<file path="src/rtl/pipeline_hazard_ctrl_pkg.sv">
// Shared definitions for the pipeline hazard controller: FSM state
// encoding, forwarding select codes and the forwarding priority helper.
package pipe_ctrl_pkg;

  typedef enum logic [1:0] {
    RUN      = 2'd0,
    MEM_WAIT = 2'd1,
    REDIRECT = 2'd2,
    LD_STALL = 2'd3
  } state_t;

  localparam logic [1:0] FWD_RF  = 2'd0;  // operand from register file
  localparam logic [1:0] FWD_MEM = 2'd1;  // operand from M-stage result
  localparam logic [1:0] FWD_WB  = 2'd2;  // operand from W-stage result

  // The younger M-stage result wins over the W-stage result.
  function automatic logic [1:0] fwd_pick(input logic m_hit, input logic w_hit);
    if (m_hit) begin
      return FWD_MEM;
    end else if (w_hit) begin
      return FWD_WB;
    end else begin
      return FWD_RF;
    end
  endfunction

endpackage

</file>
<file path="src/rtl/pipeline_hazard_ctrl_if.sv">
// Bundle of pipeline-stage fields consumed by the hazard controller and
// the stall/flush/forwarding controls it returns. master = pipeline side,
// slave = controller side.
interface pipeline_hazard_ctrl_if #(
  parameter int REG_ADDR_W = 5
);
  logic [REG_ADDR_W-1:0] d_rs1;
  logic [REG_ADDR_W-1:0] d_rs2;
  logic                  d_uses_rs1;
  logic                  d_uses_rs2;
  logic [REG_ADDR_W-1:0] e_rs1;
  logic [REG_ADDR_W-1:0] e_rs2;
  logic [REG_ADDR_W-1:0] e_rd;
  logic                  e_reg_write;
  logic                  e_is_load;
  logic                  e_redirect;
  logic [REG_ADDR_W-1:0] m_rd;
  logic                  m_reg_write;
  logic [REG_ADDR_W-1:0] w_rd;
  logic                  w_reg_write;
  logic                  dmem_req;
  logic                  dmem_ready;

  logic                  pc_write_en;
  logic                  fd_write_en;
  logic                  fd_flush;
  logic                  de_flush;
  logic                  pipe_hold;
  logic [1:0]            fwd_a_sel;
  logic [1:0]            fwd_b_sel;
  logic [31:0]           stall_count;
  logic [31:0]           flush_count;

  modport master (
    output d_rs1, d_rs2, d_uses_rs1, d_uses_rs2,
    output e_rs1, e_rs2, e_rd, e_reg_write, e_is_load, e_redirect,
    output m_rd, m_reg_write, w_rd, w_reg_write, dmem_req, dmem_ready,
    input  pc_write_en, fd_write_en, fd_flush, de_flush, pipe_hold,
    input  fwd_a_sel, fwd_b_sel, stall_count, flush_count
  );

  modport slave (
    input  d_rs1, d_rs2, d_uses_rs1, d_uses_rs2,
    input  e_rs1, e_rs2, e_rd, e_reg_write, e_is_load, e_redirect,
    input  m_rd, m_reg_write, w_rd, w_reg_write, dmem_req, dmem_ready,
    output pc_write_en, fd_write_en, fd_flush, de_flush, pipe_hold,
    output fwd_a_sel, fwd_b_sel, stall_count, flush_count
  );

endinterface

</file>
<file path="src/rtl/pipeline_hazard_ctrl_forward_unit.sv">
// Combinational forwarding select for one execute-stage source operand.
// x0 is never forwarded; the M stage has priority over the W stage.
module forward_unit
  import pipe_ctrl_pkg::*;
#(
  parameter int REG_ADDR_W = 5
) (
  input  logic [REG_ADDR_W-1:0] e_rs,
  input  logic [REG_ADDR_W-1:0] m_rd,
  input  logic                  m_reg_write,
  input  logic [REG_ADDR_W-1:0] w_rd,
  input  logic                  w_reg_write,
  output logic [1:0]            sel
);

  logic m_hit;
  logic w_hit;

  // Match the operand against each older in-flight writer.
  always_comb begin
    m_hit = m_reg_write && (m_rd != '0) && (m_rd == e_rs);
    w_hit = w_reg_write && (w_rd != '0) && (w_rd == e_rs);
    sel   = fwd_pick(m_hit, w_hit);
  end

endmodule

</file>
<file path="src/rtl/pipeline_hazard_ctrl.sv">
// Pipeline hazard controller: load-use stalls, redirect flushes, data
// memory wait holds and operand forwarding selects.
// Optional macro HAZARD_PERF_EN adds 32-bit stall/flush performance counters;
// without it the counter ports read 0 and no counter flops exist.
module pipeline_hazard_ctrl
  import pipe_ctrl_pkg::*;
#(
  parameter int FLUSH_CYCLES = 1,  // 1..7
  parameter int REG_ADDR_W   = 5
) (
  input logic                   clock,
  input logic                   reset,
  pipeline_hazard_ctrl_if.slave bus
);

  state_t     state_reg;
  state_t     state_next;
  logic [2:0] count_reg;   // remaining REDIRECT cycles; 0 when no redirect pending
  logic [2:0] count_next;

  logic pc_write_en;
  logic fd_write_en;
  logic fd_flush;
  logic de_flush;
  logic pipe_hold;
  logic mem_wait;
  logic load_use;
  logic in_redirect;

  logic [REG_ADDR_W-1:0] e_rs    [2];
  logic [1:0]            fwd_sel [2];

  // Hazard terms from the current pipeline contents.
  always_comb begin
    mem_wait = bus.dmem_req && !bus.dmem_ready;
    load_use = bus.e_is_load && bus.e_reg_write && (bus.e_rd != '0) &&
               ((bus.d_uses_rs1 && (bus.d_rs1 == bus.e_rd)) ||
                (bus.d_uses_rs2 && (bus.d_rs2 == bus.e_rd)));
    // A wait that interrupted a redirect resumes flushing once released,
    // which the frozen non-zero count remembers.
    in_redirect = (state_reg == REDIRECT) ||
                  ((state_reg == MEM_WAIT) && (count_reg != 3'd0));
  end

  // Next state and control outputs; mem-wait beats redirect beats load-use.
  always_comb begin
    pc_write_en = 1'b1;
    fd_write_en = 1'b1;
    fd_flush    = 1'b0;
    de_flush    = 1'b0;
    pipe_hold   = 1'b0;
    state_next  = state_reg;
    count_next  = count_reg;
    if (reset) begin
      pc_write_en = 1'b0;
      fd_write_en = 1'b0;
      fd_flush    = 1'b1;
      de_flush    = 1'b1;
      state_next  = RUN;
      count_next  = 3'd0;
    end else if (mem_wait) begin
      // Freeze everything; the redirect count (if any) is held.
      pc_write_en = 1'b0;
      fd_write_en = 1'b0;
      pipe_hold   = 1'b1;
      state_next  = MEM_WAIT;
    end else if (in_redirect) begin
      fd_flush = 1'b1;
      de_flush = 1'b1;
      if (count_reg <= 3'd1) begin
        state_next = RUN;
        count_next = 3'd0;
      end else begin
        state_next = REDIRECT;
        count_next = count_reg - 3'd1;
      end
    end else if (bus.e_redirect) begin
      // PC takes the target this cycle while younger instructions die.
      fd_flush = 1'b1;
      de_flush = 1'b1;
      if (FLUSH_CYCLES > 1) begin
        state_next = REDIRECT;
        count_next = 3'(FLUSH_CYCLES - 1);
      end else begin
        state_next = RUN;
      end
    end else if (load_use) begin
      pc_write_en = 1'b0;
      fd_write_en = 1'b0;
      de_flush    = 1'b1;
      state_next  = LD_STALL;
    end else begin
      state_next = RUN;
    end
  end

  // State and redirect count registers.
  always_ff @(posedge clock or posedge reset) begin
    if (reset) begin
      state_reg <= RUN;
      count_reg <= 3'd0;
    end else begin
      state_reg <= state_next;
      count_reg <= count_next;
    end
  end

  assign e_rs[0] = bus.e_rs1;
  assign e_rs[1] = bus.e_rs2;

  for (genvar gi = 0; gi < 2; gi++) begin : g_fwd
    forward_unit #(
      .REG_ADDR_W (REG_ADDR_W)
    ) u_fwd (
      .e_rs        (e_rs[gi]),
      .m_rd        (bus.m_rd),
      .m_reg_write (bus.m_reg_write),
      .w_rd        (bus.w_rd),
      .w_reg_write (bus.w_reg_write),
      .sel         (fwd_sel[gi])
    );
  end

  assign bus.pc_write_en = pc_write_en;
  assign bus.fd_write_en = fd_write_en;
  assign bus.fd_flush    = fd_flush;
  assign bus.de_flush    = de_flush;
  assign bus.pipe_hold   = pipe_hold;
  assign bus.fwd_a_sel   = reset ? FWD_RF : fwd_sel[0];
  assign bus.fwd_b_sel   = reset ? FWD_RF : fwd_sel[1];

`ifdef HAZARD_PERF_EN
  logic [31:0] stall_count_reg;
  logic [31:0] flush_count_reg;

  // Count stalled and bubbled cycles; wraps naturally at 2^32.
  always_ff @(posedge clock or posedge reset) begin
    if (reset) begin
      stall_count_reg <= 32'd0;
      flush_count_reg <= 32'd0;
    end else begin
      if (!pc_write_en) stall_count_reg <= stall_count_reg + 32'd1;
      if (de_flush)     flush_count_reg <= flush_count_reg + 32'd1;
    end
  end

  assign bus.stall_count = stall_count_reg;
  assign bus.flush_count = flush_count_reg;
`else
  assign bus.stall_count = 32'd0;
  assign bus.flush_count = 32'd0;
`endif

endmodule

</file>
<file path="src/flat_wrapper.sv">
// flat-port wrapper written by rule: the top's interface ports become plain ports
module pipeline_hazard_ctrl_flat import pipe_ctrl_pkg::*;
#(
  parameter int FLUSH_CYCLES = 1,         
  parameter int REG_ADDR_W   = 5
)
  (clock, reset, bus_d_rs1, bus_d_rs2, bus_d_uses_rs1, bus_d_uses_rs2, bus_e_rs1, bus_e_rs2, bus_e_rd, bus_e_reg_write, bus_e_is_load, bus_e_redirect, bus_m_rd, bus_m_reg_write, bus_w_rd, bus_w_reg_write, bus_dmem_req, bus_dmem_ready, bus_pc_write_en, bus_fd_write_en, bus_fd_flush, bus_de_flush, bus_pipe_hold, bus_fwd_a_sel, bus_fwd_b_sel, bus_stall_count, bus_flush_count);
  pipeline_hazard_ctrl_if #(.REG_ADDR_W(REG_ADDR_W)) bus_i ();
  input logic clock;
  input logic reset;
  input wire logic [$bits(bus_i.d_rs1)-1:0] bus_d_rs1;
  input wire logic [$bits(bus_i.d_rs2)-1:0] bus_d_rs2;
  input wire logic [$bits(bus_i.d_uses_rs1)-1:0] bus_d_uses_rs1;
  input wire logic [$bits(bus_i.d_uses_rs2)-1:0] bus_d_uses_rs2;
  input wire logic [$bits(bus_i.e_rs1)-1:0] bus_e_rs1;
  input wire logic [$bits(bus_i.e_rs2)-1:0] bus_e_rs2;
  input wire logic [$bits(bus_i.e_rd)-1:0] bus_e_rd;
  input wire logic [$bits(bus_i.e_reg_write)-1:0] bus_e_reg_write;
  input wire logic [$bits(bus_i.e_is_load)-1:0] bus_e_is_load;
  input wire logic [$bits(bus_i.e_redirect)-1:0] bus_e_redirect;
  input wire logic [$bits(bus_i.m_rd)-1:0] bus_m_rd;
  input wire logic [$bits(bus_i.m_reg_write)-1:0] bus_m_reg_write;
  input wire logic [$bits(bus_i.w_rd)-1:0] bus_w_rd;
  input wire logic [$bits(bus_i.w_reg_write)-1:0] bus_w_reg_write;
  input wire logic [$bits(bus_i.dmem_req)-1:0] bus_dmem_req;
  input wire logic [$bits(bus_i.dmem_ready)-1:0] bus_dmem_ready;
  output wire logic [$bits(bus_i.pc_write_en)-1:0] bus_pc_write_en;
  output wire logic [$bits(bus_i.fd_write_en)-1:0] bus_fd_write_en;
  output wire logic [$bits(bus_i.fd_flush)-1:0] bus_fd_flush;
  output wire logic [$bits(bus_i.de_flush)-1:0] bus_de_flush;
  output wire logic [$bits(bus_i.pipe_hold)-1:0] bus_pipe_hold;
  output wire logic [$bits(bus_i.fwd_a_sel)-1:0] bus_fwd_a_sel;
  output wire logic [$bits(bus_i.fwd_b_sel)-1:0] bus_fwd_b_sel;
  output wire logic [$bits(bus_i.stall_count)-1:0] bus_stall_count;
  output wire logic [$bits(bus_i.flush_count)-1:0] bus_flush_count;
  assign bus_i.d_rs1 = bus_d_rs1;
  assign bus_i.d_rs2 = bus_d_rs2;
  assign bus_i.d_uses_rs1 = bus_d_uses_rs1;
  assign bus_i.d_uses_rs2 = bus_d_uses_rs2;
  assign bus_i.e_rs1 = bus_e_rs1;
  assign bus_i.e_rs2 = bus_e_rs2;
  assign bus_i.e_rd = bus_e_rd;
  assign bus_i.e_reg_write = bus_e_reg_write;
  assign bus_i.e_is_load = bus_e_is_load;
  assign bus_i.e_redirect = bus_e_redirect;
  assign bus_i.m_rd = bus_m_rd;
  assign bus_i.m_reg_write = bus_m_reg_write;
  assign bus_i.w_rd = bus_w_rd;
  assign bus_i.w_reg_write = bus_w_reg_write;
  assign bus_i.dmem_req = bus_dmem_req;
  assign bus_i.dmem_ready = bus_dmem_ready;
  assign bus_pc_write_en = bus_i.pc_write_en;
  assign bus_fd_write_en = bus_i.fd_write_en;
  assign bus_fd_flush = bus_i.fd_flush;
  assign bus_de_flush = bus_i.de_flush;
  assign bus_pipe_hold = bus_i.pipe_hold;
  assign bus_fwd_a_sel = bus_i.fwd_a_sel;
  assign bus_fwd_b_sel = bus_i.fwd_b_sel;
  assign bus_stall_count = bus_i.stall_count;
  assign bus_flush_count = bus_i.flush_count;
  pipeline_hazard_ctrl #(.FLUSH_CYCLES(FLUSH_CYCLES), .REG_ADDR_W(REG_ADDR_W)) u_core (.clock(clock), .reset(reset), .bus(bus_i));
endmodule
</file>
<file path="config.mk">
export PLATFORM = ihp-sg13g2
export DESIGN_NAME = pipeline_hazard_ctrl_flat
export DESIGN_NICKNAME = d
export VERILOG_FILES = /design/src/rtl/pipeline_hazard_ctrl_pkg.sv /design/src/rtl/pipeline_hazard_ctrl_if.sv /design/src/rtl/pipeline_hazard_ctrl_forward_unit.sv /design/src/rtl/pipeline_hazard_ctrl.sv /design/src/flat_wrapper.sv
export SDC_FILE = /design/constraint.sdc
export NUM_CORES = 1
export LEC_CHECK = 0
export BUFFER_PORTS_ARGS = -buffer_cell sg13g2_buf_2
export CAP_MARGIN = 25
export CORE_MARGIN = 18
export CORE_UTILIZATION = 34
export CTS_CLUSTER_SIZE = 8
export DETAILED_ROUTE_END_ITERATION = 8
export GPL_TIMING_DRIVEN = 0
export PLACE_DENSITY_LB_ADDON = 0.1
export SYNTH_ARGS = -nofsm -noshare
export SYNTH_HDL_FRONTEND = slang
export SYNTH_SLANG_ARGS = --single-unit
</file>
<file path="constraint.sdc">
create_clock -name clock -period 0.8 [get_ports clock]
set_input_delay 0.04 -clock clock [delete_from_list [all_inputs] [get_ports clock]]
set_output_delay 0.04 -clock clock [all_outputs]
set_load 0.05 [all_outputs]
</file>
## After elaboration in Yosys (flattened, before gate mapping)

Cells that the tools add are included.

| operators by class | value |
|---|---|
| $add $sub $neg | 1 |
| multiply operators | 0 |
| divide/modulo/power cells | 0 |
| $lt $le $gt $ge | 1 |
| eq/ne operators | 9 |
| shifts and indexed selects | 0 |
| mux-type cells | 32 |
| bitwise operators | 0 |
| reductions and logical operators | 22 |

Operators with widths:

| operator | count |
|---|---|
| equality test 5 bit | 6 |
| two-way mux 2 bit | 12 |
| two-way mux 1 bit | 16 |
| nonzero test 5 bit | 3 |
| logical AND 1 bit | 13 |
| two-way mux 3 bit | 4 |
| <= comparator 3 x 1 -> 1 bit (second input constant) | 1 |
| nonzero test 3 bit | 1 |
| subtractor 3 x 1 -> 3 bit (second input constant) | 1 |
| equality test 2 x 1 -> 1 bit (second input constant) | 1 |
| equality test 2 bit (second input constant) | 1 |
| logical OR 1 bit | 2 |
| != test 2 bit (second input constant) | 1 |
| AND reduction 2 bit | 1 |
| nonzero test 2 bit | 1 |
| logical NOT 1 bit | 1 |

| storage, ports and cells | value |
|---|---|
| flip-flop bits (word level) | 5 |
| latch bits | 0 |
| bits in writable memories | 0 |
| ROM bits | 0 |
| input bits | 46 |
| output and inout bits | 73 |
| logic and storage cells | 67 |
| memories | 0 |

## Longest topological paths before layout

Gate-level depths: netlist of run 1.

| depth | value |
|---|---|
| word-level depth | 9 |
| gate-level depth with buffers | 6 |
| depth with buffers taken out | 5 |

## Modules after synthesis

From an unflattened synthesis of run 1, not the netlist that was laid out.

| unflattened totals | value |
|---|---|
| cells, all modules | 167 |
| area, all modules | 1819.8 um^2 |

By module, submodules not included:

| module | instances | cells each | area an instance (um^2) | seq. area each (um^2) |
|---|---|---|---|---|
| pipeline_hazard_ctrl | 1 | 125 | 1290.0 | 244.9 |
| forward_unit | 2 | 21 | 264.9 | 0.0 |

## Worst setup path before layout of run 1

Ideal clock, no wire load.

| path | value |
|---|---|
| path type | flip-flop to output port |
| from | register u_core.state_reg[1] |
| to | output bus_pc_write_en |
| arrival time | 1.252 ns |
| required time | 0.760 ns |
| slack | -0.492 ns |
| cell stages (with the launch flop) | 7 |
| buffers on the path | 1 |
| cell sequence | dfrbpq_1 > xnor2_1 > a21oi_1 > or2_1 > or3_2 > nor2b_1 > buf_1 |

| between the ends | value |
|---|---|
| cells in the longest elaborated chain, start to end | 6 |
| elaborated cells between the ends (all ways) | 7 |
| classes of those cells | 2 x eq/ne; 3 x mux; 2 x reduce/logical |

RTL lines:

| item | line | RTL |
|---|---|---|
| from (decl) | pipeline_hazard_ctrl.sv:16 | `state_t state_reg;` |
| from (signal assigned) | pipeline_hazard_ctrl.sv:103 | `state_reg <= state_next;` |
| equality test 2 x 1 -> 1 bit | pipeline_hazard_ctrl.sv:42 | `((state_reg == MEM_WAIT) && (count_reg != 3'd0));` |
| logical AND 1 bit | pipeline_hazard_ctrl.sv:42 |  |
| logical OR 1 bit (*) | pipeline_hazard_ctrl.sv:41 | `in_redirect = (state_reg == REDIRECT) \|\|` |
| two-way mux 1 bit (*) (3 in series) | - |  |
| to (decl) | flat_wrapper.sv:27 | `output wire logic [$bits(bus_i.pc_write_en)-1:0] bus_pc_write_en;` |

Mark *: on every way between the ends. The rest lies on a longest branch, timed or not.

## Final worst setup path of run 1

| path | value |
|---|---|
| from | register u_core.state_reg[1] |
| to | output bus_de_flush |

| between the ends | value |
|---|---|
| cells in the longest elaborated chain, start to end | 6 |
| elaborated cells between the ends (all ways) | 7 |
| classes of those cells | 2 x eq/ne; 3 x mux; 2 x reduce/logical |

RTL lines:

| item | line | RTL |
|---|---|---|
| equality test 2 x 1 -> 1 bit | pipeline_hazard_ctrl.sv:42 |  |
| logical AND 1 bit | pipeline_hazard_ctrl.sv:42 |  |
| logical OR 1 bit (*) | pipeline_hazard_ctrl.sv:41 |  |
| two-way mux 1 bit (*) | pipeline_hazard_ctrl.sv:67 | `end else if (in_redirect) begin` |
| two-way mux 1 bit (*) | pipeline_hazard_ctrl.sv:61 | `end else if (mem_wait) begin` |
| two-way mux 1 bit (*) | pipeline_hazard_ctrl.sv:54 | `if (reset) begin` |
| to (decl) | flat_wrapper.sv:30 | `output wire logic [$bits(bus_i.de_flush)-1:0] bus_de_flush;` |

Marks and branches as above.

==> results of run 1 <==
-- cell usage after synthesis, drive strengths merged, types with 2 or more instances --
cell	number	share of area
a21o	2	0.015
a21oi	7	0.040
and2	2	0.011
and4	2	0.017
buf	65	0.28
dfrbpq	5	0.14
inv	5	0.016
nand2	4	0.017
nand2b	3	0.016
nand3	5	0.027
nor2	7	0.032
nor4	8	0.064
or2	3	0.016
xnor2	11	0.094
xor2	20	0.17
-- cell type report --
type | instances | share of cell area
buffer | 65 | 0.153
clock buffer | 3 | 0.0137
clock inverter | 1 | 0.00171
inverter | 5 | 0.0103
multi-input combinational | 80 | 0.319
sequential | 5 | 0.0775
tie | 64 | 0.146
timing repair buffer | 71 | 0.279
-- path summary, 6_finish.rpt --
path	startpoint	end	slack (ps)	cells past startpoint
worst max-delay path	u_core.state_reg[1]	bus_de_flush	-310	7
worst min-delay path	reset	u_core.state_reg[0]	90	2
worst max register to register	u_core.state_reg[1]	u_core.state_reg[1]	-190	9
worst min register to register	u_core.count_reg[2]	u_core.count_reg[2]	310	2
max in group asynchronous	reset	u_core.count_reg[2]	590	2
min in group asynchronous	reset	u_core.state_reg[1]	190	2
-- metal layers --
layer   up-vias  global-route usage
Metal5        -                   0
Metal3        6              0.0912
Metal4        0                   0
Metal2      405               0.191
Metal1      658                   -
-- timing repair --
action	in CTS	in global routing
setup buffers	20	5
gates resized for setup	25	14
pin swaps	16	11
setup endpoints to repair	11	13
hold buffers	0	0
-- cell families after synthesis --
| group | synth area share |
|---|---|
| buffers and inverters | 0.293 |
| xor gates and xnor gates | 0.264 |
| AOI/OAI and AO/OA | 0.0670 |
| DFF | 0.144 |
| other | 0.00426 |
| and+or+nand+nor | 0.229 |
-- cells in the final DEF, fill, tap and decap left out --
| cell type | Yosys | routed |
|---|---|---|
| sg13g2_a21o_1 | 2 | 2 |
| sg13g2_nand2b_1 | 3 | 3 |
| sg13g2_xnor2_1 | 11 | 11 |
| sg13g2_and4_1 | 2 | 2 |
| sg13g2_or2_2 | 0 | 1 |
| sg13g2_and3_2 | 0 | 1 |
| sg13g2_nor4_2 | 2 | 5 |
| sg13g2_buf_4 | 0 | 4 |
| sg13g2_xor2_1 | 20 | 20 |
| sg13g2_nand2_1 | 4 | 4 |
| sg13g2_and2_1 | 2 | 2 |
| sg13g2_inv_1 | 5 | 5 |
| sg13g2_nand3_1 | 5 | 5 |
| sg13g2_o21ai_1 | 1 | 1 |
| sg13g2_tielo | 1 | 64 |
| sg13g2_dfrbpq_2 | 0 | 1 |
| sg13g2_or2_1 | 3 | 2 |
| sg13g2_nor4_1 | 6 | 3 |
| sg13g2_or4_1 | 1 | 1 |
| sg13g2_buf_8 | 0 | 9 |
| sg13g2_inv_4 | 0 | 1 |
| sg13g2_nor2_2 | 1 | 4 |
| sg13g2_dfrbpq_1 | 5 | 4 |
| sg13g2_a22oi_1 | 1 | 1 |
| sg13g2_a21oi_1 | 6 | 4 |
| sg13g2_nor2_1 | 6 | 3 |
| sg13g2_nor2b_2 | 0 | 1 |
| sg13g2_buf_2 | 0 | 45 |
| sg13g2_buf_1 | 65 | 77 |
| sg13g2_a21oi_2 | 1 | 3 |
| sg13g2_buf_16 | 0 | 4 |
| sg13g2_or3_2 | 1 | 1 |
-- power by group through the flow --
stage          registers [W]  logic, W  clock network [W]
2_1_floorplan       0.000344  0.000491                  0
3_3_place_gp        0.000344  0.000617                  0
3_5_place_dp        0.000344  0.000619                  0
4_1_cts             0.000341  0.000673           0.000208
5_1_grt             0.000341  0.000763           0.000222
6_report            0.000342  0.000721           0.000205
-- per-stage QoR --
step | worst slack [ps] | cell area [µm²] | TNS (ps) | utilization
6_report | -311 | 3180 | -1960 | 0.663
5_1_grt | -385 | 3180 | -2910 | 0.663
4_1_cts | -314 | 3080 | -2040 | 0.642
3_5_place_dp | -253 | 2690 | -1470 | 0.560
3_3_place_gp | -262 | 2690 | -1460 | 0.560
2_1_floorplan | -199 | 2200 | -433 | -
==> out/results.txt, run 1 <==
The die outline width was 107 µm. The share of the clock period used by the worst path came out at 1.39. The highest layer touched by signal routing is Metal4. The first detailed-routing pass took 4 iterations. Summed over all layers, the global routing overflow is 0. Among all flip-flop cells after synthesis, the most frequent one is sg13g2_dfrbpq_1. Worst max-slew margin expressed relative to the limit: 0.917. The routability-driven placement congestion ratio was 0.559. Cell internal power was estimated by the tool at 0.000731 W.

Counting I/O delays and the setup requirement, the final critical path takes 1110 ps. The final-report setup violation count is 13, and the wire length of the first global-routing pass is 8140 µm. The upper clock frequency limit came out at 0.900 GHz. Summing over every cut layer, the via total after detailed routing is 1,069. The switching part of the total power is 0.423, and the area of the core is 0.00480 mm².

The clock share of power is 0.162. For the cell count after synthesis, the log shows 156. The kind of end point of the critical path was a primary output.

The fraction of final layout cells with drive strength greater than 1 was 0.272. The number of unique standard cell types used by synthesis is 25, and the number of diodes is 0. The wire-length estimate of the detail-placed layout is 4950 µm.

The final hold violation count came out at 0. The tools report the sequential share of the synthesized area as 0.144. TritonCTS built the clock tree.

Setup repair after global routing could not meet its margin everywhere. The die covers 0.0114 mm². The worst min-delay path class is input pin to flip-flop. The H-tree depth reported by CTS was 1. The cell family with the largest share of critical-path delay was simple AND/OR/NAND/NOR gates. The sequential standard cell area came out at 247 µm².

The maximum number of pins on one net before global-route repair is 9. Highest-delay cell along the critical path: sg13g2_dfrbpq_2. The finished layout holds 294 standard cells, fillers aside.

STA puts the critical path data arrival time at 1070 ps. The number of sinks on the clock net was 5; the tightest hold margin was 89.1 ps. The final reports fail on negative setup slack. Counting flops and latches in the post-synthesis netlist gives 5.

The first routing iteration left 21 violations. The run gives 0.569 as the share of total power in combinational logic. Max-fanout violation count: 0. Across the run, the number of max-cap violations was 0.

The tools report the worst setup slack after layout as -311 ps. The number of buffers and inverters on the critical path is 2. The longest clock path from root to sink contains 2 buffers.

After synthesis, the mean cell area works out to 10.9 µm². For the number of rows created at floorplan, the log shows 18. Traced cell by cell, the critical path runs through xnor2_1, a21oi_2, or2_1, buf_1, a21o_1, or2_2, buf_8. The sequential group share of total power is 0.269, and the maximum net fanout on the critical path is 2. STA classifies the critical path startpoint as a flip-flop. The delay contributed by the slowest stage of the critical path was 190 ps; the actual transition at the worst max-transition pin was 207 ps.

The post-route total power came out at 0.00127 W. The tools report the initial standard-cell utilization of the core as 0.355. The leakage dissipation is 117 nW.

Dividing the detail-routed wire length by the instance count gives 19.5 µm. The logs give 3 for the number of buffers created by CTS and 0.00171 mm² for the post-synthesis instance area. The clock arrives with 1.37 ps of skew. The initial antenna violation count is 0, and the highest ir drop seen on vdd is 3.10 mV. The run gives 0.000536 W as the switching component of the power. The die is 107 µm tall. The final layout contains routed wiring with a total length of 5730 µm. Summing all multi-input logic gate instances after layout gives 0.00101 mm².

For the number of tap cells inserted, the log shows 0. The tree is rooted in a sg13g2_buf_4. The number of flip-flops in the largest register was 3; the detail-routed via count per cell was 3.64.

The logs give 288 for the layout filler cell count and 1,192 for the via count of the first global-routing pass. The tools report the routed length on Metal2 as 3630 µm. The area growth from synthesis to layout works out to 86.6%. The run gives 15 µm as the sum of Metal4 wire segment lengths after detailed routing. The detail route stage leaves a number of antenna-violating nets equal to 0. The setup path with the least slack is of type flip-flop to primary output.

For the worst setup path, the data required time is 760 ps. At the later pin of the worst-skew pair, clock insertion delay measures 160 ps. The cell total after placement came out at 273. The run gives 119 as the number of primary I/O pins. The net count of the finished layout is 341. The run finished, with violations left. After detailed routing, the number of remaining DRC violations is 0. In this run the power density over the cells is 398 mW/mm². The number of warnings reported in the yosys synthesis log is 1.

In this run the tool buffered the top-level ports with 54 buffer cells. After clock tree synthesis, the clock-pin slew on the worst setup and hold paths is 30 ps. In the detailed route, the total length drawn on Metal3 is 2080 µm. The global-route total usage across every layer was 0.0675; the total count of max-transition violations in the final report was 0.
Power figures use the tool's default switching activity.
==> run 2: changes to the inputs <==
--- a/config.mk
+++ b/config.mk
@@ -8,11 +8,13 @@
 export BUFFER_PORTS_ARGS = -buffer_cell sg13g2_buf_2
 export CAP_MARGIN = 25
 export CORE_MARGIN = 18
-export CORE_UTILIZATION = 34
+export CORE_UTILIZATION = 36
+export CTS_BUF_LIST = sg13g2_buf_4 sg13g2_buf_8
 export CTS_CLUSTER_SIZE = 8
 export DETAILED_ROUTE_END_ITERATION = 8
 export GPL_TIMING_DRIVEN = 0
 export PLACE_DENSITY_LB_ADDON = 0.1
 export SYNTH_ARGS = -nofsm -noshare
 export SYNTH_HDL_FRONTEND = slang
+export SYNTH_HIERARCHICAL = 1
 export SYNTH_SLANG_ARGS = --single-unit
==> run 2 against run 1 <==
Against the previous run: the flow still finishes with violations (negative setup slack); total power increased by 5.5%; register-to-register slack improved by 100 ps; flip-flop and latch count unchanged; clock power increased by 3%; critical path depth decreased by 1; worst hold slack got worse by 62 ps; clock skew about the same; largest cell class unchanged; wire length increased by 6.7%; highest routed layer unchanged; synthesized cell count increased by 7.1%.
==> out/results.txt, run 2 <==
The run finished, with violations left. The final reports fail on negative setup slack. After routing, the total negative slack on setup checks comes to -1030 ps.

The worst hold path belongs to the class input pin to flip-flop. The area share of the largest cell type after synthesis was 0.271. The commonest cells after synthesis are 68 x sg13g2_buf_1, 21 x sg13g2_xor2_1, 7 x sg13g2_a21oi_1, 7 x sg13g2_nor3_1. The tools report the final hold violation count as 0. The number of cells on the worst reg-to-reg path works out to 7.

The Yosys step of the flow raised 6 warnings. The multi-input combinational cells in the finished layout cover a total of 0.00113 mm². The sequential group share of total power is 0.257.

In this design, the largest share of critical-path delay is due to simple AND/OR/NAND/NOR gates. The tools report the cell total after placement as 284. In this run the worst path has a maximum fanout of 2. For this run, the slowest stage of the critical path takes 200 ps. The fraction of the core area covered by cells at the end of the flow was 0.729.

Traced cell by cell, the critical path runs through nor3_2, o21ai_1, or4_1, nor2b_2, buf_8, buf_16. After legalization and detailed placement, the total HPWL measured 4910 µm. The clock passes through at most 2 buffers.

Ranked by total cell area, the synthesized netlist is headed by sg13g2_buf_1 27%, sg13g2_xor2_1 17%, sg13g2_dfrbpq_1 13%, sg13g2_nor4_2 4.8%, sg13g2_xnor2_1 4.8%. Synthesis instantiated 23 different standard cells from the library. The run gives 0.135 as the sequential share of the synthesized area. After filler insertion, the fill cell instance count of the layout stands at 235. The switching part of the total power is 0.418, and the instance count along the most critical hold path is 2. Entering global routing, the biggest net connects 9 pins. Commonest non-fill, non-tap cell in the layout: sg13g2_buf_1. The max-fanout violation count was 0. Highest-delay cell along the critical path: sg13g2_or4_1. The tools report the arrival time at the worst endpoint as 970 ps. The die is 107 µm wide. Counting I/O delays and the setup requirement, the final critical path takes 1010 ps. For this design the top-level I/O count stands at 119. The cell count after synthesis was 167; the number of rows created at floorplan was 18.

Fraction of final layout cells with drive strength greater than 1: 0.297. Cell with the most instances after synthesis: sg13g2_buf_1. The setup path with the least slack is of type flip-flop to primary output. The actual transition at the worst max-transition pin was 187 ps. The residual antenna-violating net count after detailed routing was 0; the clock network latency to the later pin of the worst-skew pair was 160 ps. The detail-routed via count per cell was 3.97.

Clock-pin slew was measured on the worst setup and hold paths at 30 ps. For the final-report setup violation count, the log shows 13. The mean routed wirelength per cell came out at 20.0 µm. The run gives 0.000778 W as the cell-internal power. The tool flagged a number of max-cap violations equal to 0. Counting buffers and inverters, the worst setup path is 6 cells deep.

TritonCTS built the clock tree. For this run, the top clock speed supported by timing is 0.994 GHz. The run gives 3 as the number of buffers created by CTS. The total overflow reported by the global router came out at 0.

At the end of routability-driven placement, the weighted congestion stood at 0.579. The tools report the worst max-slew margin expressed relative to the limit as 0.926. Of all cell types, the one taking the most synthesized area is sg13g2_buf_1. Once layout is complete, the cells apart from fillers number 306.

The share of the clock period used by the worst path works out to 1.26. The run gives 0 as the number of diodes. The floorplan die area came out at 0.0115 mm². For this run, design rule violations remaining after detail routing come to 0. Initial standard-cell utilization of the core: 0.379. The kind of end point of the critical path is a primary output. Once placement finished, the instance area stood at 0.00280 mm². The number of port buffers was 53; the via count of the first global-routing pass was 1,247. The sequential standard cell area is 254 µm², and the leakage dissipation is 113 nW. The number of flip-flops in the largest register was 3; the number of sinks on the clock net was 5.

The tools report the initial antenna violation count as 0. The core region is 0.00480 mm². Worst setup slack after layout: -206 ps.

Number of tap cells inserted: 0. The area growth from synthesis to layout is 92.4%. The tools report the sum of routed wire length over all layers as 6110 µm. The run gives 1 as the H-tree depth reported by CTS. For the global-route total usage across every layer, the log shows 0.0684.

The logs give 0.00350 mm² for the design area and 353 for the total number of nets in the final design. The switching component of the power is 0.000559 W. VDD sags by at most 2.79 mV. For this design the ratio of total power to cell area is 382 mW/mm². For this block, the via count after detailed routing is 1,215. Before antenna repair, the detailed router went through 4 iterations. After synthesis the cells add up to 0.00182 mm². The run gives 0.585 as the share of total power in combinational logic.

In the layout the commonest cells are 82 x sg13g2_buf_1, 64 x sg13g2_tielo, 36 x sg13g2_buf_2. The startpoint class of the critical path was a flip-flop. The critical path contains buffers and inverters numbering 2 combined. Setup repair after global routing could not meet its margin everywhere.

The average cell area after synthesis works out to 10.9 µm². For the clock share of power, the log shows 0.158. The number of DRC violations after detailed-routing iteration 0 was 61.

The root buffer cell chosen for the clock tree is sg13g2_buf_4. The most used flip-flop cell after synthesis is sg13g2_dfrbpq_1. The total count of max-transition violations in the final report was 0; the wire length of the first global-routing pass was 8430 µm. Counting flops and latches in the post-synthesis netlist gives 5. The design draws 0.00134 W.

STA puts the critical path data required time at 760 ps. In this run the vertical extent of the chip is 107 µm. Clock skew on the completed layout was measured at 1.27 ps.
## run 2: cell types whose count changed after synthesis, moves of 4 or more
cell	change
sg13g2_nor2b_1	+5
sg13g2_o21ai_1	+4
sg13g2_nor3_1	+7
sg13g2_xnor2_1	-5
sg13g2_nor3_2	+4
## run 2: routing by layer
| metal | global-route usage | vias up | wire length [µm] |
|---|---|---|---|
| Metal5 | 0 | - | 0 |
| Metal4 | 0 | 0 | 73 |
| Metal3 | 0.0948 | 18 | 2220 |
| Metal2 | 0.191 | 496 | 3820 |
| Metal1 | - | 701 | - |
## run 2: final timing paths
kind / endpoint / slack [ps] / start
max: bus_pc_write_en / -210 / u_core/count_reg[0]
min: u_core/count_reg[1] / 30 / reset
max reg2reg: u_core/count_reg[0] / -90 / u_core/state_reg[1]
min reg2reg: u_core/count_reg[2] / 380 / u_core/count_reg[2]
max in group asynchronous: u_core/count_reg[1] / 320 / reset
min in group asynchronous: u_core/state_reg[1] / 450 / reset
## run 2: timing repair
item | in CTS | in global routing
endpoints found under the setup margin | 10 | 13
pin swaps | 30 | 21
hold buffers | 0 | 0
hold endpoints to repair | 0 | 0
cloned | 0 | 0
setup buffers | 12 | 11
gates resized for setup | 44 | 13
## run 2: cells by family (layout without fill, tap and decap cells)
kind of cell,after synthesis,count (layout),share of synthesized area
AO/OA/AOI/OAI,16,16,0.0867
XOR/XNOR,27,27,0.215
buffers and inverters,71,147,0.280
flip-flops,5,5,0.135
other,1,64,0.00399
AND/OR/NAND/NOR,47,47,0.279
## run 2: area by class of cell
type / instances / share of cell area
buffer: 68 / 0.146
clock buffer: 3 / 0.0124
clock inverter: 1 / 0.00155
inverter: 3 / 0.00518
multi-input combinational: 90 / 0.323
sequential: 5 / 0.0725
tie: 64 / 0.133
timing repair buffer: 72 / 0.307
## run 2: worst reg2reg max path, stage by stage, from the launching register on
cell and delay (ps):
sg13g2_dfrbpq_2 200, sg13g2_buf_2 80, sg13g2_xor2_1 140, sg13g2_nand2_2 90, sg13g2_buf_2 100, sg13g2_nor3_2 80, sg13g2_a21oi_2 40, sg13g2_nor2_1 50
## run 2: through the flow
stage	worst slack [ps]	hold slack, ps
2_1_floorplan	-138	238
3_3_place_gp	-255	303
3_5_place_dp	-260	180
4_1_cts	-213	22.7
5_1_grt	-256	32.4
6_report	-206	27.1
## run 2: power by group through the flow
stage	Combinational [W]	Clock (W)	Sequential, W
2_1_floorplan	0.000504	0	0.000345
6_report	0.000782	0.000211	0.000343
4_1_cts	0.000726	0.000213	0.000343
3_3_place_gp	0.000632	0	0.000345
5_1_grt	0.000827	0.000232	0.000343
3_5_place_dp	0.000636	0	0.000345
==> run 3: changes to the inputs <==
--- a/config.mk
+++ b/config.mk
@@ -8,12 +8,13 @@
 export BUFFER_PORTS_ARGS = -buffer_cell sg13g2_buf_2
 export CAP_MARGIN = 25
 export CORE_MARGIN = 18
-export CORE_UTILIZATION = 36
-export CTS_BUF_LIST = sg13g2_buf_4 sg13g2_buf_8
+export CORE_UTILIZATION = 35
+export CTS_BUF_LIST = sg13g2_buf_8 sg13g2_buf_16
 export CTS_CLUSTER_SIZE = 8
 export DETAILED_ROUTE_END_ITERATION = 8
 export GPL_TIMING_DRIVEN = 0
 export PLACE_DENSITY_LB_ADDON = 0.1
+export SETUP_SLACK_MARGIN = 0.05
 export SYNTH_ARGS = -nofsm -noshare
 export SYNTH_HDL_FRONTEND = slang
 export SYNTH_HIERARCHICAL = 1
==> run 3 against run 2 <==
Against the previous run: the run still ends with negative setup slack unresolved; register-to-register slack hardly changed; maximum frequency down 0.94%; sequential share of layout area shrank 0.42 points; critical path depth is the same; combinational power grew 6.0%; largest power group unchanged.
==> out/results.txt, run 3 (synthesis results as in run 2) <==
The max-fanout violation count was 0. The worst hold path begins at reset. For flop-to-flop paths, the worst setup slack is -90 ps. The total count of max-transition violations in the final report was 0; the number of cells on the worst reg-to-reg path was 6. The tools report the total negative slack for setup checks as -1120 ps. The initial antenna violation count is 0. In the routed design, unresolved DRC markers number 0. IR analysis of the VDD net gives a maximum drop of 3.19 mV.

Of all nets on the critical path, the largest fanout is 3. The final hold violation count was 0. In this run the critical register-to-register path is captured at u_core/count_reg[1]. The maximum number of buffers from clock root to sink is 2.

Dividing the detail-routed wire length by the instance count gives 21.9 µm. The number of rows created at floorplan was 18; the die boundary height was 108 µm. Setup violations remaining at the end of the flow were counted as 11. The via count of the first global-routing pass was 1,240; the fraction of final layout cells with drive strength greater than 1 was 0.295. For this block, the initial DRC count from the detailed router was 66.

After clock tree synthesis, the clock-pin slew on the worst setup and hold paths is 20 ps. Max-cap violation count: 0. The startpoint identified for the worst register-to-register timing path is u_core/state_reg[1].

At the pin with the least slew margin, the transition time is 192 ps. TritonCTS built the clock tree. The run gives 352 as the total number of nets in the final design.

The largest single stage delay on the critical path is 190 ps. The initial standard-cell utilization of the core came out at 0.374. Commonest non-fill, non-tap cell in the layout: sg13g2_buf_1.

Between clock sinks in the finished design, the worst skew comes to 0.563 ps. The startpoint class of the critical path was a flip-flop. The later pin in the worst-skew pair is clocked with a latency of 120 ps.

In this run the horizontal extent of the chip is 108 µm. The pre-antenna-repair detailed-routing pass consisted of 4 iterations. The maximum number of pins on one net before global-route repair came out at 9. The total half-perimeter wirelength after legalization and detailed placement is 5010 µm, and the leakage dissipation is 109 nW. The library cells used most frequently in the layout, excluding fill and tap cells, are 83 x sg13g2_buf_1, 64 x sg13g2_tielo, 27 x sg13g2_buf_2. Required time at the worst-slack endpoint: 760 ps. The first global-routing pass estimated 9090 µm of wire. For the number of sinks on the clock net, the log shows 5. Counting I/O delays and the setup requirement, the final critical path takes 1020 ps. The H-tree depth reported by CTS was 1; the cell total after placement was 284.

The finished layout holds 305 standard cells, fillers aside. The count of buffers added on input and output ports is 53. The logs give 1,268 for the routed via count and 3 for the number of buffers created by CTS. For this block, the routed nets add up to 6680 µm of wire. The tools report the destination of the worst hold path as u_core/count_reg[1]. The tools report the post-route total power as 0.00153 W. Power per unit of standard cell area: 412 mW/mm².

The final reports fail on negative setup slack. The run gives 0.569 as the routability-driven placement congestion ratio. The highest-delay cell along the critical path is sg13g2_dfrbpq_2. The instance count along the most critical hold path was 2. Kind of end point of the critical path: a primary output. The worst max-slew margin expressed relative to the limit was 0.923; the worst setup slack after layout was -216 ps. The residual antenna-violating net count after detailed routing is 0. After detailed routing, the number of vias per cell comes to 4.16. Summed over all nets, wire length on Metal4 after detailed routing comes to 189 µm. The critical path's most frequent cell was sg13g2_a21o_2. The logs give -259 ps for the post-placement setup slack and 0.0117 mm² for the floorplan die area. Clock root buffer: sg13g2_buf_8.

The worst setup path is of the flip-flop to primary output kind. The share of the clock period used by the worst path came out at 1.27. Fill cells in the final layout number 222. The total overflow left after global routing is 0. Setup repair after global routing could not meet its margin everywhere.

The number of flip-flops in the largest register works out to 3. The flow ran to the end, but the final reports show violations. The signal on the critical path passes through nor3_2, o21ai_1, buf_1, a21o_2, a21o_2, buf_8. The run gives 0.00487 mm² as the area of the core. STA puts the critical path data arrival time at 980 ps.

For this block, wires on Metal2 add up to 4210 µm. Timing would allow up to 0.985 GHz. The number of primary I/O pins came out at 119.

After clock tree synthesis, the flow added hold-fix buffers numbering 0. For the global-route total usage across every layer, the log shows 0.0715. The min-delay analysis places its worst path in the category input pin to flip-flop. The number of antenna diodes in the final layout is 0.

Detailed routing placed a total of 2280 µm of wire on Metal3. For this floorplan the total number of well-tap instances is 0. Relative to the synthesized area, the layout overhead comes to 104%.
run 3: routing by layer:
layer	global-route usage	share of wire
Metal2	0.212	0.63
Metal3	0.0895	0.34
Metal4	0.00121	0.028
Metal5	0	0
run 3: layout make-up:
type	instances	area, µm²	share of cell area
repair buffers	71	1250	0.337
inverters	3	16.3	0.00439
clock inverters	1	5.44	0.00146
multi-input cells	90	1140	0.308
plain buffers	68	510	0.137
tie cells	64	464	0.125
flip-flops and latches	5	254	0.0684
clock buffers	3	70.8	0.0190
run 3: worst max path at each step:
stage / start / to / cells after the start
6_report: u_core/count_reg[2] / bus_de_flush / 6
5_1_grt: u_core/count_reg[2] / bus_de_flush / 6
4_1_cts: u_core/state_reg[1] / bus_pc_write_en / 6
3_5_place_dp: bus_e_rd[0] / bus_pc_write_en / 8
3_3_place_gp: bus_e_rd[0] / bus_pc_write_en / 8
2_1_floorplan: u_core/state_reg[1] / bus_pc_write_en / 5
run 3: what timing repair did:
action                                  in CTS  in global routing
pin swaps                                   37                 19
cloned                                       0                  0
gates resized for setup                     51                 14
endpoints found under the setup margin      12                 13
hold endpoints to repair                     0                  0
setup buffers                               11                  6
run 3: through the flow:
stage,hold WS (ps),utilization,instance area [µm²]
CTS,81.2,0.713,3470
floorplan,238,-,2320
global placement,303,0.575,2800
global route,89.0,0.764,3720
finish,80.4,0.764,3720
detailed placement,196,0.576,2800
run 3: critical path, delay by kind of cell, from the launching register on:
kind	cells	cell delay, ps
AOI/OAI and AO/OA	3	390
buffers and inverters	2	180
DFF	1	190
and+or+nand+nor	1	90
run 3: where the power goes:
| group | switching (W) | internal, W | total, W |
|---|---|---|---|
| logic | 0.000494 | 0.000335 | 0.000829 |
| registers | 0.00000109 | 0.000343 | 0.000344 |
| clock network | 0.0000813 | 0.000278 | 0.000359 |
